$ cat src/rtl/traffic_pkg.sv
// Shared playfield geometry, palette and vehicle classification for the
// road-traffic renderer.
package traffic_pkg;

  localparam int BLOCKSIZE = 32;
  localparam int X_LEFT    = 96;
  localparam int X_RIGHT   = 544;
  localparam int LANE_Y0   = 256;

  localparam logic [5:0] C_NONE      = 6'h00;
  localparam logic [5:0] C_CAR_BODY  = 6'h30;
  localparam logic [5:0] C_CAR_GLASS = 6'h0b;
  localparam logic [5:0] C_WHEEL     = 6'h15;
  localparam logic [5:0] C_RV        = 6'h2a;
  localparam logic [5:0] C_TRUCK     = 6'h1c;
  localparam logic [5:0] C_CAB       = 6'h3c;

  typedef enum logic [1:0] {CAR, RV, TRUCK} vehicle_kind_t;

endpackage

$ cat src/rtl/traffic_engine_if.sv
// Pixel bus between the scan generator and the traffic renderer.
interface traffic_engine_if;
  logic [9:0] colPos;
  logic [9:0] rowPos;
  logic [5:0] color;
  logic       car_hit;

  modport master (output colPos, rowPos, input color, car_hit);
  modport slave  (input colPos, rowPos, output color, car_hit);
endinterface

$ cat src/rtl/car_rom.sv
// 32x32 car sprite, addressed {row[4:0], col[4:0]}; 0 is transparent.
module car_rom
  import traffic_pkg::*;
(
  input  logic [9:0] addr,
  output logic [5:0] data
);
  logic [4:0] row;
  logic [4:0] col;

  assign row = addr[9:5];
  assign col = addr[4:0];

  always_comb begin
    data = C_NONE;
    if (row >= 5'd2 && row <= 5'd29 && col >= 5'd1 && col <= 5'd30) begin
      if (col >= 5'd20 && col <= 5'd25 && row >= 5'd6 && row <= 5'd25)
        data = C_CAR_GLASS;
      else
        data = C_CAR_BODY;
    end else if ((row <= 5'd1 || row >= 5'd30) &&
                 ((col >= 5'd4 && col <= 5'd9) || (col >= 5'd22 && col <= 5'd27))) begin
      data = C_WHEEL;
    end
  end
endmodule

$ cat src/rtl/lane_mover.sv
// One road lane: frame divider and the x positions of its vehicles, updated
// only on frame_tick.
module lane_mover #(
  parameter int CARS    = 2,
  parameter int X_LEFT  = 96,
  parameter int X_RIGHT = 544
) (
  input  logic                 clk,
  input  logic                 reset_n,
  input  logic                 frame_tick,
  input  logic                 pause,
  input  logic [9:0]           length,
  input  logic [3:0]           period,
  input  logic                 dir,
  output logic [CARS-1:0][9:0] car_x
);
  logic [3:0]           div;
  logic [3:0]           div_last;
  logic                 advance;
  logic                 step;
  logic [CARS-1:0][9:0] next_x;

  assign div_last = (period == 4'd0) ? 4'd0 : period - 4'd1;
  assign advance  = frame_tick && !pause;
  assign step     = advance && (div >= div_last);

  always_ff @(posedge clk or negedge reset_n) begin
    if (!reset_n)
      div <= 4'd0;
    else if (advance)
      div <= (div >= div_last) ? 4'd0 : div + 4'd1;
  end

  // Left wrap is judged on the stepped position, mirroring the right-hand rule.
  always_comb begin
    next_x = '0;
    for (int k = 0; k < CARS; k++) begin
      if (dir) begin
        if ({1'b0, car_x[k]} + 11'd1 >= 11'(X_RIGHT))
          next_x[k] = 10'(X_LEFT) - length;
        else
          next_x[k] = car_x[k] + 10'd1;
      end else begin
        if ({1'b0, car_x[k]} + {1'b0, length} <= 11'(X_LEFT + 1))
          next_x[k] = 10'(X_RIGHT - 1);
        else
          next_x[k] = car_x[k] - 10'd1;
      end
    end
  end

  for (genvar k = 0; k < CARS; k++) begin : g_car
    localparam logic [9:0] X_RESET = 10'(X_LEFT + k * ((X_RIGHT - X_LEFT) / CARS));
    always_ff @(posedge clk or negedge reset_n) begin
      if (!reset_n)
        car_x[k] <= X_RESET;
      else if (step)
        car_x[k] <= next_x[k];
    end
  end
endmodule

$ cat src/rtl/traffic_engine.sv
// Road traffic renderer: per-lane movers plus a 2-stage pixel pipeline that
// produces vehicle colour, hit flag and a sticky frog collision flag.
module traffic_engine #(
  parameter int NUM_LANES     = 6,
  parameter int CARS_PER_LANE = 2,
  parameter int BLOCKSIZE     = traffic_pkg::BLOCKSIZE,
  parameter int X_LEFT        = traffic_pkg::X_LEFT,
  parameter int X_RIGHT       = traffic_pkg::X_RIGHT,
  parameter int LANE_Y0       = traffic_pkg::LANE_Y0
) (
  input  logic                      clk,
  input  logic                      reset_n,
  input  logic                      frame_tick,
  input  logic                      pause,
  traffic_engine_if.slave           pix,
  input  logic [NUM_LANES-1:0][9:0] lane_length,
  input  logic [NUM_LANES-1:0][3:0] lane_period,
  input  logic [NUM_LANES-1:0]      lane_dir,
  input  logic [9:0]                frog_x,
  input  logic [2:0]                frog_lane,
  output logic                      collide
);
  import traffic_pkg::*;

  logic [NUM_LANES-1:0][CARS_PER_LANE-1:0][9:0] car_x;

  for (genvar i = 0; i < NUM_LANES; i++) begin : g_lane
    lane_mover #(
      .CARS    (CARS_PER_LANE),
      .X_LEFT  (X_LEFT),
      .X_RIGHT (X_RIGHT)
    ) u_lane (
      .clk        (clk),
      .reset_n    (reset_n),
      .frame_tick (frame_tick),
      .pause      (pause),
      .length     (lane_length[i]),
      .period     (lane_period[i]),
      .dir        (lane_dir[i]),
      .car_x      (car_x[i])
    );
  end

  logic [10:0]                   row_rel;
  logic                          in_rows;
  logic                          in_win;
  logic [2:0]                    lane_c;
  logic [2:0]                    lane_sel;
  logic [4:0]                    ly_c;
  logic [CARS_PER_LANE-1:0][9:0] cx;
  logic [9:0]                    len_sel;
  logic                          hit_c;
  logic [9:0]                    lx_c;

  assign row_rel  = {1'b0, pix.rowPos} - 11'(LANE_Y0);
  assign in_rows  = ({1'b0, pix.rowPos} >= 11'(LANE_Y0)) &&
                    ({1'b0, pix.rowPos} <  11'(LANE_Y0 + NUM_LANES * BLOCKSIZE));
  assign in_win   = ({1'b0, pix.colPos} >= 11'(X_LEFT)) &&
                    ({1'b0, pix.colPos} <  11'(X_RIGHT));
  assign lane_c   = 3'(row_rel / 11'(BLOCKSIZE));
  assign ly_c     = 5'(row_rel % 11'(BLOCKSIZE));
  assign lane_sel = in_rows ? lane_c : 3'd0;
  assign cx       = car_x[lane_sel];
  assign len_sel  = lane_length[lane_sel];

  // Scan from the highest index down so the lowest-index car wins.
  always_comb begin
    hit_c = 1'b0;
    lx_c  = '0;
    for (int k = CARS_PER_LANE - 1; k >= 0; k--) begin
      if ({1'b0, pix.colPos} >= {1'b0, cx[k]} &&
          {1'b0, pix.colPos} <  {1'b0, cx[k]} + {1'b0, len_sel}) begin
        hit_c = 1'b1;
        lx_c  = pix.colPos - cx[k];
      end
    end
    if (!(in_rows && in_win))
      hit_c = 1'b0;
  end

  logic       s1_hit;
  logic [9:0] s1_lx;
  logic [4:0] s1_ly;
  logic [9:0] s1_len;
  logic [2:0] s1_lane;
  logic [9:0] s1_col;

  always_ff @(posedge clk or negedge reset_n) begin
    if (!reset_n) begin
      s1_hit  <= 1'b0;
      s1_lx   <= '0;
      s1_ly   <= '0;
      s1_len  <= '0;
      s1_lane <= '0;
      s1_col  <= '0;
    end else begin
      s1_hit  <= hit_c;
      s1_lx   <= lx_c;
      s1_ly   <= ly_c;
      s1_len  <= len_sel;
      s1_lane <= lane_c;
      s1_col  <= pix.colPos;
    end
  end

  vehicle_kind_t kind;
  logic [5:0]    rom_data;
  logic [5:0]    color_c;

  car_rom u_rom (
    .addr ({s1_ly, s1_lx[4:0]}),
    .data (rom_data)
  );

  always_comb begin
    kind = TRUCK;
    if (s1_len < 10'(2 * BLOCKSIZE))
      kind = CAR;
    else if (s1_len == 10'(2 * BLOCKSIZE))
      kind = RV;
    color_c = C_NONE;
    if (s1_hit) begin
      case (kind)
        CAR:     color_c = rom_data;
        RV:      color_c = C_RV;
        default: color_c = ({1'b0, s1_lx} + 11'(BLOCKSIZE) >= {1'b0, s1_len}) ? C_CAB : C_TRUCK;
      endcase
    end
  end

  logic [2:0] s2_lane;
  logic [9:0] s2_col;

  always_ff @(posedge clk or negedge reset_n) begin
    if (!reset_n) begin
      pix.color   <= C_NONE;
      pix.car_hit <= 1'b0;
      s2_lane     <= '0;
      s2_col      <= '0;
    end else begin
      pix.color   <= color_c;
      pix.car_hit <= s1_hit;
      s2_lane     <= s1_lane;
      s2_col      <= s1_col;
    end
  end

  always_ff @(posedge clk or negedge reset_n) begin
    if (!reset_n)
      collide <= 1'b0;
    else if (frame_tick)
      collide <= 1'b0;
    else if (pix.car_hit && s2_lane == frog_lane &&
             {1'b0, s2_col} >= {1'b0, frog_x} &&
             {1'b0, s2_col} <  {1'b0, frog_x} + 11'(BLOCKSIZE))
      collide <= 1'b1;
  end
endmodule

$ cat src/flat_wrapper.sv
// flat-port wrapper written by rule: the top's interface ports become plain ports
module traffic_engine_flat import traffic_pkg::*;
#(
  parameter int NUM_LANES     = 6,
  parameter int CARS_PER_LANE = 2,
  parameter int BLOCKSIZE     = traffic_pkg::BLOCKSIZE,
  parameter int X_LEFT        = traffic_pkg::X_LEFT,
  parameter int X_RIGHT       = traffic_pkg::X_RIGHT,
  parameter int LANE_Y0       = traffic_pkg::LANE_Y0
)
  (clk, reset_n, frame_tick, pause, lane_length, lane_period, lane_dir, frog_x, frog_lane, collide, pix_colPos, pix_rowPos, pix_color, pix_car_hit);
  traffic_engine_if pix_i ();
  input  logic clk;
  input  logic reset_n;
  input  logic frame_tick;
  input  logic pause;
  input  logic [NUM_LANES-1:0][9:0] lane_length;
  input  logic [NUM_LANES-1:0][3:0] lane_period;
  input  logic [NUM_LANES-1:0] lane_dir;
  input  logic [9:0] frog_x;
  input  logic [2:0] frog_lane;
  output logic collide;
  input wire logic [$bits(pix_i.colPos)-1:0] pix_colPos;
  input wire logic [$bits(pix_i.rowPos)-1:0] pix_rowPos;
  output wire logic [$bits(pix_i.color)-1:0] pix_color;
  output wire logic [$bits(pix_i.car_hit)-1:0] pix_car_hit;
  assign pix_i.colPos = pix_colPos;
  assign pix_i.rowPos = pix_rowPos;
  assign pix_color = pix_i.color;
  assign pix_car_hit = pix_i.car_hit;
  traffic_engine #(.NUM_LANES(NUM_LANES), .CARS_PER_LANE(CARS_PER_LANE), .BLOCKSIZE(BLOCKSIZE), .X_LEFT(X_LEFT), .X_RIGHT(X_RIGHT), .LANE_Y0(LANE_Y0)) u_core (.clk(clk), .reset_n(reset_n), .frame_tick(frame_tick), .pause(pause), .pix(pix_i), .lane_length(lane_length), .lane_period(lane_period), .lane_dir(lane_dir), .frog_x(frog_x), .frog_lane(frog_lane), .collide(collide));
endmodule
$ cat config.mk
export PLATFORM = ihp-sg13g2
export DESIGN_NAME = traffic_engine_flat
export DESIGN_NICKNAME = d
export VERILOG_FILES = /design/src/rtl/traffic_pkg.sv /design/src/rtl/traffic_engine_if.sv /design/src/rtl/car_rom.sv /design/src/rtl/lane_mover.sv /design/src/rtl/traffic_engine.sv /design/src/flat_wrapper.sv
export SDC_FILE = /design/constraint.sdc
export NUM_CORES = 1
export LEC_CHECK = 0
export BUFFER_PORTS_ARGS = -buffer_cell sg13g2_buf_2
export CORE_MARGIN = 18
export CORE_UTILIZATION = 50
export CTS_BUF_LIST = sg13g2_buf_8
export DETAILED_ROUTE_END_ITERATION = 7
export MAX_ROUTING_LAYER = Metal4
export PLACE_DENSITY_LB_ADDON = 0.05
export SYNTH_ARGS = -nofsm -noshare
export SYNTH_HDL_FRONTEND = slang
export SYNTH_SLANG_ARGS = --single-unit
$ cat constraint.sdc
create_clock -name clk -period 9.6 [get_ports clk]
set_clock_uncertainty 0.2 [all_clocks]
set_input_delay 1.92 -clock clk [delete_from_list [all_inputs] [get_ports clk]]
set_output_delay 1.92 -clock clk [all_outputs]
set_load 0.02 [all_outputs]
* Yosys cells after proc, flatten, opt, wreduce, memory -nomap -nowiden *
Index checks and enable logic that the tools add are counted.

operators by class
  $add $sub $neg = 73
  multiplexer cells = 68
  reduce and logical (&&, ||, !) cells = 35
  equal/unequal tests = 3
  order comparisons = 57

operators by type and width
  kind                                                    number
  two-way mux 10 bit                                      39
  adder 10 x 10 -> 11 bit                                 14
  adder 10 x 1 -> 11 bit (second input constant)          12
  >= comparator 11 x 10 -> 1 bit (second input constant)  12
  <= comparator 11 x 7 -> 1 bit (second input constant)   12
  adder 10 x 1 -> 10 bit (second input constant)          12
  subtractor 10 x 1 -> 10 bit (second input constant)     12
  binary-select mux 20 bit (select 3 bit)                 1
  subtractor 7 x 10 -> 10 bit (first input constant)      6
  two-way mux 4 bit                                       12
  less-than comparator 10 x 11 -> 1 bit                   3
  binary-select mux 10 bit (select 3 bit)                 1
  >= comparator 10 bit                                    3
  <= comparator 5 bit (second input constant)             5
  adder 4 x 1 -> 4 bit (second input constant)            6
  >= comparator 4 bit                                     6
  logical AND 1 bit                                       24
  zero test 4 bit                                         6
  two-way mux 6 bit                                       4
  subtractor 4 x 1 -> 4 bit (second input constant)       6
  adder 10 x 6 -> 11 bit (second input constant)          2
  two-way mux 20 bit                                      1
  subtractor 10 bit                                       2
  >= comparator 5 bit (second input constant)             3
  other kinds (25)                                        32

storage, ports and cells
  bits of input ports = 127
  flip-flop bits (word level) = 204
  logic and storage cells = 265
  output and inout bits = 8

* Depth between registers and ports, before layout *
  depth after elaboration = 11
  mapped depth = 26
  gate-level depth less buffers = 17

* By module *
A second synthesis with hierarchy kept.

unflattened totals
  cell total of the unflattened synthesis = 3,587
  area total of the unflattened synthesis = 45,085.0 µm²

by module, submodules not included
  module          sequential area each (µm²)  times used  cells each  area each (µm²)
  lane_mover      1,175.7                     6           415         5,308.7
  traffic_engine  2,939.3                     1           1,072       12,991.7
  car_rom         0.0                         1           25          241.2

* Worst setup path after synthesis *
OpenSTA, ideal clock, no wires.

  path type = input-to-reg
  from = input port pix_rowPos[7]
  to = register u_core.s1_lx[1]
  data arrival time = 4.591 ns
  setup slack = 4.687 ns
  stages on the path = 23
  setup time = 0.122 ns
  data required time = 9.278 ns
  path buffers = 7
  path through = buf_16 -> nand2b_1 -> buf_4 -> nor2_2 -> buf_4 -> mux2_1 -> mux4_1 -> buf_4 -> a21oi_1 -> a221oi_1 -> buf_4 -> a221oi_1 -> nand2b_1 -> nand2_1 -> a21o_1 -> or4_1 -> nor4_2 -> nor2_1 -> a221oi_1 -> buf_2 -> and2_2 -> buf_8 -> mux2_1

on the way
  word-level cells in the longest chain between the ends = 10
  elaborated cells on any way between the ends = 21
  those cells by class = 5 x add/sub; 6 x order compare; 7 x mux; 3 x reduce/logical

RTL lines
  what                                                                                          RTL line                                    text
  start, declared                                                                               flat_wrapper.sv:24                          input wire logic [$bits(pix_i.rowPos)-1:0] pix_rowPos;
  >= comparator 10 x 9 -> 1 bit / less-than comparator 10 x 9 -> 1 bit (equally long branches)  traffic_engine.sv:56, traffic_engine.sv:57
  logical AND 1 bit                                                                             traffic_engine.sv:56                        assign in_rows = ({1'b0, pix.rowPos} >= 11'(LANE_Y0)) &&
  two-way mux 3 bit *                                                                           traffic_engine.sv:62                        assign lane_sel = in_rows ? lane_c : 3'd0;
  binary-select mux 10 bit (select 3 bit) *                                                     traffic_engine.sv:64                        assign len_sel = lane_length[lane_sel];
  two-way mux 10 bit (not written as such) *                                                    traffic_engine.sv:64
  named net u_core.len_sel[1]                                                                   traffic_engine.sv:51                        logic [9:0] len_sel;
  adder 10 x 10 -> 11 bit                                                                       traffic_engine.sv:72                        {1'b0, pix.colPos} < {1'b0, cx[k]} + {1'b0, len_sel}) begin
  less-than comparator 10 x 11 -> 1 bit                                                         traffic_engine.sv:72
  logical AND 1 bit                                                                             traffic_engine.sv:71                        if ({1'b0, pix.colPos} >= {1'b0, cx[k]} &&
  two-way mux 10 bit                                                                            traffic_engine.sv:71
  two-way mux 10 bit *                                                                          traffic_engine.sv:71
  named net u_core.lx_c[1]                                                                      traffic_engine.sv:53                        logic [9:0] lx_c;
  end signal, assigned                                                                          traffic_engine.sv:98                        s1_lx <= lx_c;
  end, declared                                                                                 traffic_engine.sv:82                        logic [9:0] s1_lx;

The timed path passes the listed nets; every way through them passes the cells marked *. The select of a mux whose other input is x is not followed.
A chain may end at the register's enable or synchronous reset.

* Final worst setup path *
  from = input port pix_rowPos[5]
  to = register u_core.s1_lx[6]

on the way
  word-level cells in the longest chain between the ends = 10
  elaborated cells on any way between the ends = 21
  those cells by class = 5 x add/sub; 6 x order compare; 7 x mux; 3 x reduce/logical

RTL lines
  what                                                                                                       RTL line
  >= comparator 10 x 9 -> 1 bit / less-than comparator 10 x 9 -> 1 bit (equally long branches)               traffic_engine.sv:56, traffic_engine.sv:57
  logical AND 1 bit                                                                                          traffic_engine.sv:56
  two-way mux 3 bit *                                                                                        traffic_engine.sv:62
  binary-select mux 20 bit (select 3 bit) / binary-select mux 10 bit (select 3 bit) (equally long branches)  traffic_engine.sv:63, traffic_engine.sv:64
  two-way mux 20 bit (not written as such) / two-way mux 10 bit (equally long branches)                      traffic_engine.sv:63, traffic_engine.sv:64
  adder 10 x 10 -> 11 bit                                                                                    traffic_engine.sv:72
  less-than comparator 10 x 11 -> 1 bit                                                                      traffic_engine.sv:72
  logical AND 1 bit                                                                                          traffic_engine.sv:71
  two-way mux 10 bit                                                                                         traffic_engine.sv:71
  two-way mux 10 bit *                                                                                       traffic_engine.sv:71
  named net u_core.lx_c[6]                                                                                   traffic_engine.sv:53

Marked as above.

==> reports/results.txt <==
status -> complete, but fails checks
violated checks -> hold timing
Max-Cap Viols -> 0
Final Util -> 0.513
I/O pin count -> 135
worst reg2reg path startpoint -> u_core.g_lane[1].u_lane.car_x[1]
Core ar. -> 77100 um^2
RSZ-0062 raised after global routing -> no
Final Hold Slack -> -0.224 ps
crit-path max cell delay -> 400 ps
Final period util -> 0.655
CTS tree -> built
Most used DFF post-synth -> dfrbpq_1
die width -> 316 um
cell count after synthesis -> 3382
DR iter-0 viols -> 1595
ANT nets after route -> 0
syn_nets -> 3509
Num Clock Sinks -> 203
WL/cell -> 29.0 um
Via Count -> 22700
min-delay src -> u_core.s1_col[6]
number of port buffers -> 133
Skew-Pair Late Insertion Delay -> 320 ps
Total Routing Usage GR -> 0.173
clock root cell -> buf_8
Die ar. -> 99900 um^2
register bit total from synthesis -> 203
CP Class -> in -> reg
initial antenna violation count -> 0
global placement routability congestion -> 0.686
top cells by area, synth -> dfrbpq_1, o21ai_1, buf_1
cell family with most CP delay -> compound AO/OA/AOI/OAI gates
Post-CTS Setup Inserts -> 0
H-Tree Depth -> 2
non-filler cells in the finished layout -> 3363
share of post-route cells with drive strength above 1 -> 0.0529
# diodes -> 0
Crit-path slowest cell -> a221oi_1
area of the mapped netlist -> 39200 um^2
Worst VDD drop -> 0.00238 V
Leak -> 2480 nW
critical path launch point -> pix_rowPos[5]
dpl hpwl -> 80700 um
final net count -> 3486
Worst Max-Slew Pin Slew -> 866 ps
row count -> 73
Register Area -> 9940 um^2
Yosys cell types -> 38
CTS clk-pin slew, worst paths -> 30 ps
placed cell area -> 38600 um^2
vias in the first global route -> 21800
final WL -> 97400 um
syn_area_per_cell -> 11.6 um^2
CP Buf/Inv Count -> 6
Fmax -> 159 MHz
crit path DAT -> 6260 ps
cts bufs inserted -> 31
CP max FO -> 8
die height -> 316 um
largest area contributor in the netlist -> dfrbpq_1
area grow syn2layout -> 0.939%
kind of start point of the critical path -> input pin
Critical Path, Cell by Cell -> buf_2 > buf_1 > buf_1 > buf_1 > buf_1 > nor2_1 > nor3_1 > o21ai_1 > a21oi_2 > nand3_1 > a221oi_1 > a221oi_1 > nor2_1 > nor4_1 > a21o_1 > or4_1 > nor4_2 > nor2_1 > a221oi_1 > and2_2 > buf_1 > mux2_1
multi-input logic area -> 24500 um^2
largest net degree at the start of global routing -> 9
Vias/cell -> 6.75
post-synthesis sequential area ratio -> 0.254
max-fanout violation count -> 0
post-synth top area share -> 0.254
final slew viol count -> 0
CP Capture Type -> flop
DRC -> 0
Final setup violation count -> 0
Initial Util -> 0.509
Metal3 WL -> 44900 um
Setup TNS -> 0 ps
well tap count -> 0
R2R setup slack -> 5310 ps
total gr overflow -> 0
relative slew slack -> 0.655
final instance area -> 39600 um^2
Period minus WS final -> 6290 ps
most used cell, CP -> buf_1
Bufs on Longest Clock Path -> 3
synth warn -> 1
Critical Path RT -> 9570 ps
drt first pass iters -> 5
Metal4 wire length -> 6120 um
Final Hold Vio Count -> 1
placed cells -> 3315
Hold Path Class -> reg -> reg
wl on Metal2 -> 46400 um
Fill cells -> 4773
first-pass GRT wire length -> 148000 um
P per Cell Area -> 113 nW/um^2
==> power by group <==
group	internal [mW]	switching [mW]	total, mW
logic	0.859	1.29	2.15
clock network	0.255	0.239	0.496
registers	1.54	0.297	1.84
==> routing by layer <==
metal   vias to the layer above  global-route usage  part of all wire
Metal2                    10300               0.295              0.48
Metal4                        0             0.00851             0.063
Metal5                        -                   -                 0
Metal3                      885               0.206              0.46
Metal1                    11500                   -                 -
==> cells in the mapped netlist (5+ instances only) <==
library cell	number
o21ai_1	468
buf_1	381
nand2_1	322
nor2_1	311
a21oi_1	255
inv_1	217
dfrbpq_1	203
a22oi_1	153
xnor2_1	136
nor3_1	135
nand2b_1	115
nand3_1	95
and2_1	81
a21o_1	71
nor2b_1	65
a221oi_1	63
mux2_1	62
xor2_1	41
or2_1	40
nand4_1	32
buf_2	28
and3_1	20
nor4_1	20
buf_4	16
nand3b_1	12
buf_8	10
or3_1	10
or4_1	5
==> timing repair <==
item | in CTS | in global routing
hold endpoints to repair | 11 | 0
hold buffers | 11 | 0
resized for setup | 0 | 0
==> through the flow <==
stage | hold slack [ps] | setup WS, ps | power, mW
2_1_floorplan | -16.4 | 4690 | 3.51
3_3_place_gp | -15.7 | 3150 | 3.88
3_5_place_dp | -15.8 | 3070 | 3.95
4_1_cts | 3.65 | 3390 | 4.45
5_1_grt | 10.7 | 2940 | 4.80
6_report | -0.224 | 3310 | 4.48
==> worst paths after layout <==
| check | end | cells after the start |
|---|---|---|
| max | u_core.s1_lx[6] | 22 |
| min in group asynchronous | u_core.g_lane[5].u_lane.car_x[13] | 2 |
| max in group asynchronous | u_core.g_lane[2].u_lane.div[2] | 8 |
| min reg2reg | u_core.s2_col[6] | 0 |
| min | u_core.s2_col[6] | 0 |
| max reg2reg | u_core.s1_lx[6] | 17 |
==> worst register-to-register path, delay by kind of cell (launching register included) <==
kind	cells	stage delay, ps
AO/OA/AOI/OAI	7	1840
AND/OR/NAND/NOR	8	1420
flip-flops	1	310
multiplexers	1	200
buffers and inverters	1	180
==> logic make-up after synthesis <==
| group | count (synthesis) | synth area share |
|---|---|---|
| AO/OA/AOI/OAI | 1012 | 0.257 |
| XOR/XNOR | 177 | 0.0655 |
| flip-flops | 203 | 0.254 |
| multiplexers | 63 | 0.0297 |
| AND/OR/NAND/NOR | 1274 | 0.274 |
| buffers and inverters | 653 | 0.120 |
==> area by class of cell <==
type / instances / share of cell area
clock buffer: 33 / 0.0197
clock inverter: 4 / 0.000596
inverter: 217 / 0.0298
multi-input combinational: 2526 / 0.620
sequential: 203 / 0.251
timing repair buffer: 380 / 0.0783
==> layout by cell type (no fill, tap or decap), types with 2 or more instances in the layout <==
master         instances
o21ai_1              468
nand2_1              322
nor2_1               311
a21oi_1              255
buf_1                236
inv_1                220
dfrbpq_1             203
a22oi_1              153
xnor2_1              136
nor3_1               135
buf_2                133
nand2b_1             115
nand3_1               95
and2_1                81
a21o_1                71
nor2b_1               65
a221oi_1              63
mux2_1                62
xor2_1                41
or2_1                 40
buf_8                 33
nand4_1               32
and3_1                20
nor4_1                20
nand3b_1              12
dlygate4sd3_1         11
or3_1                 10
or4_1                  5
nor2b_2                2
nor2_2                 2
and4_1                 2
nor4_2                 2
a21oi_2                2
==> state kept, by name, indices dropped and copies added (netlist names) <==
signal                      flops
u_core.s1_ly                    4
u_core.s2_lane                  3
u_core.s1_lane                  3
u_core.collide                  1
u_core.g_lane.u_lane.car_x    120
u_core.s1_hit                   1
u_core.s1_lx                   10
u_core.s1_len                  10
u_core.s2_col                  10
u_core.s1_col                  10
u_core.pix.color                6
u_core.g_lane.u_lane.div       24
u_core.pix.car_hit              1
(Power assumes the default switching activity.)
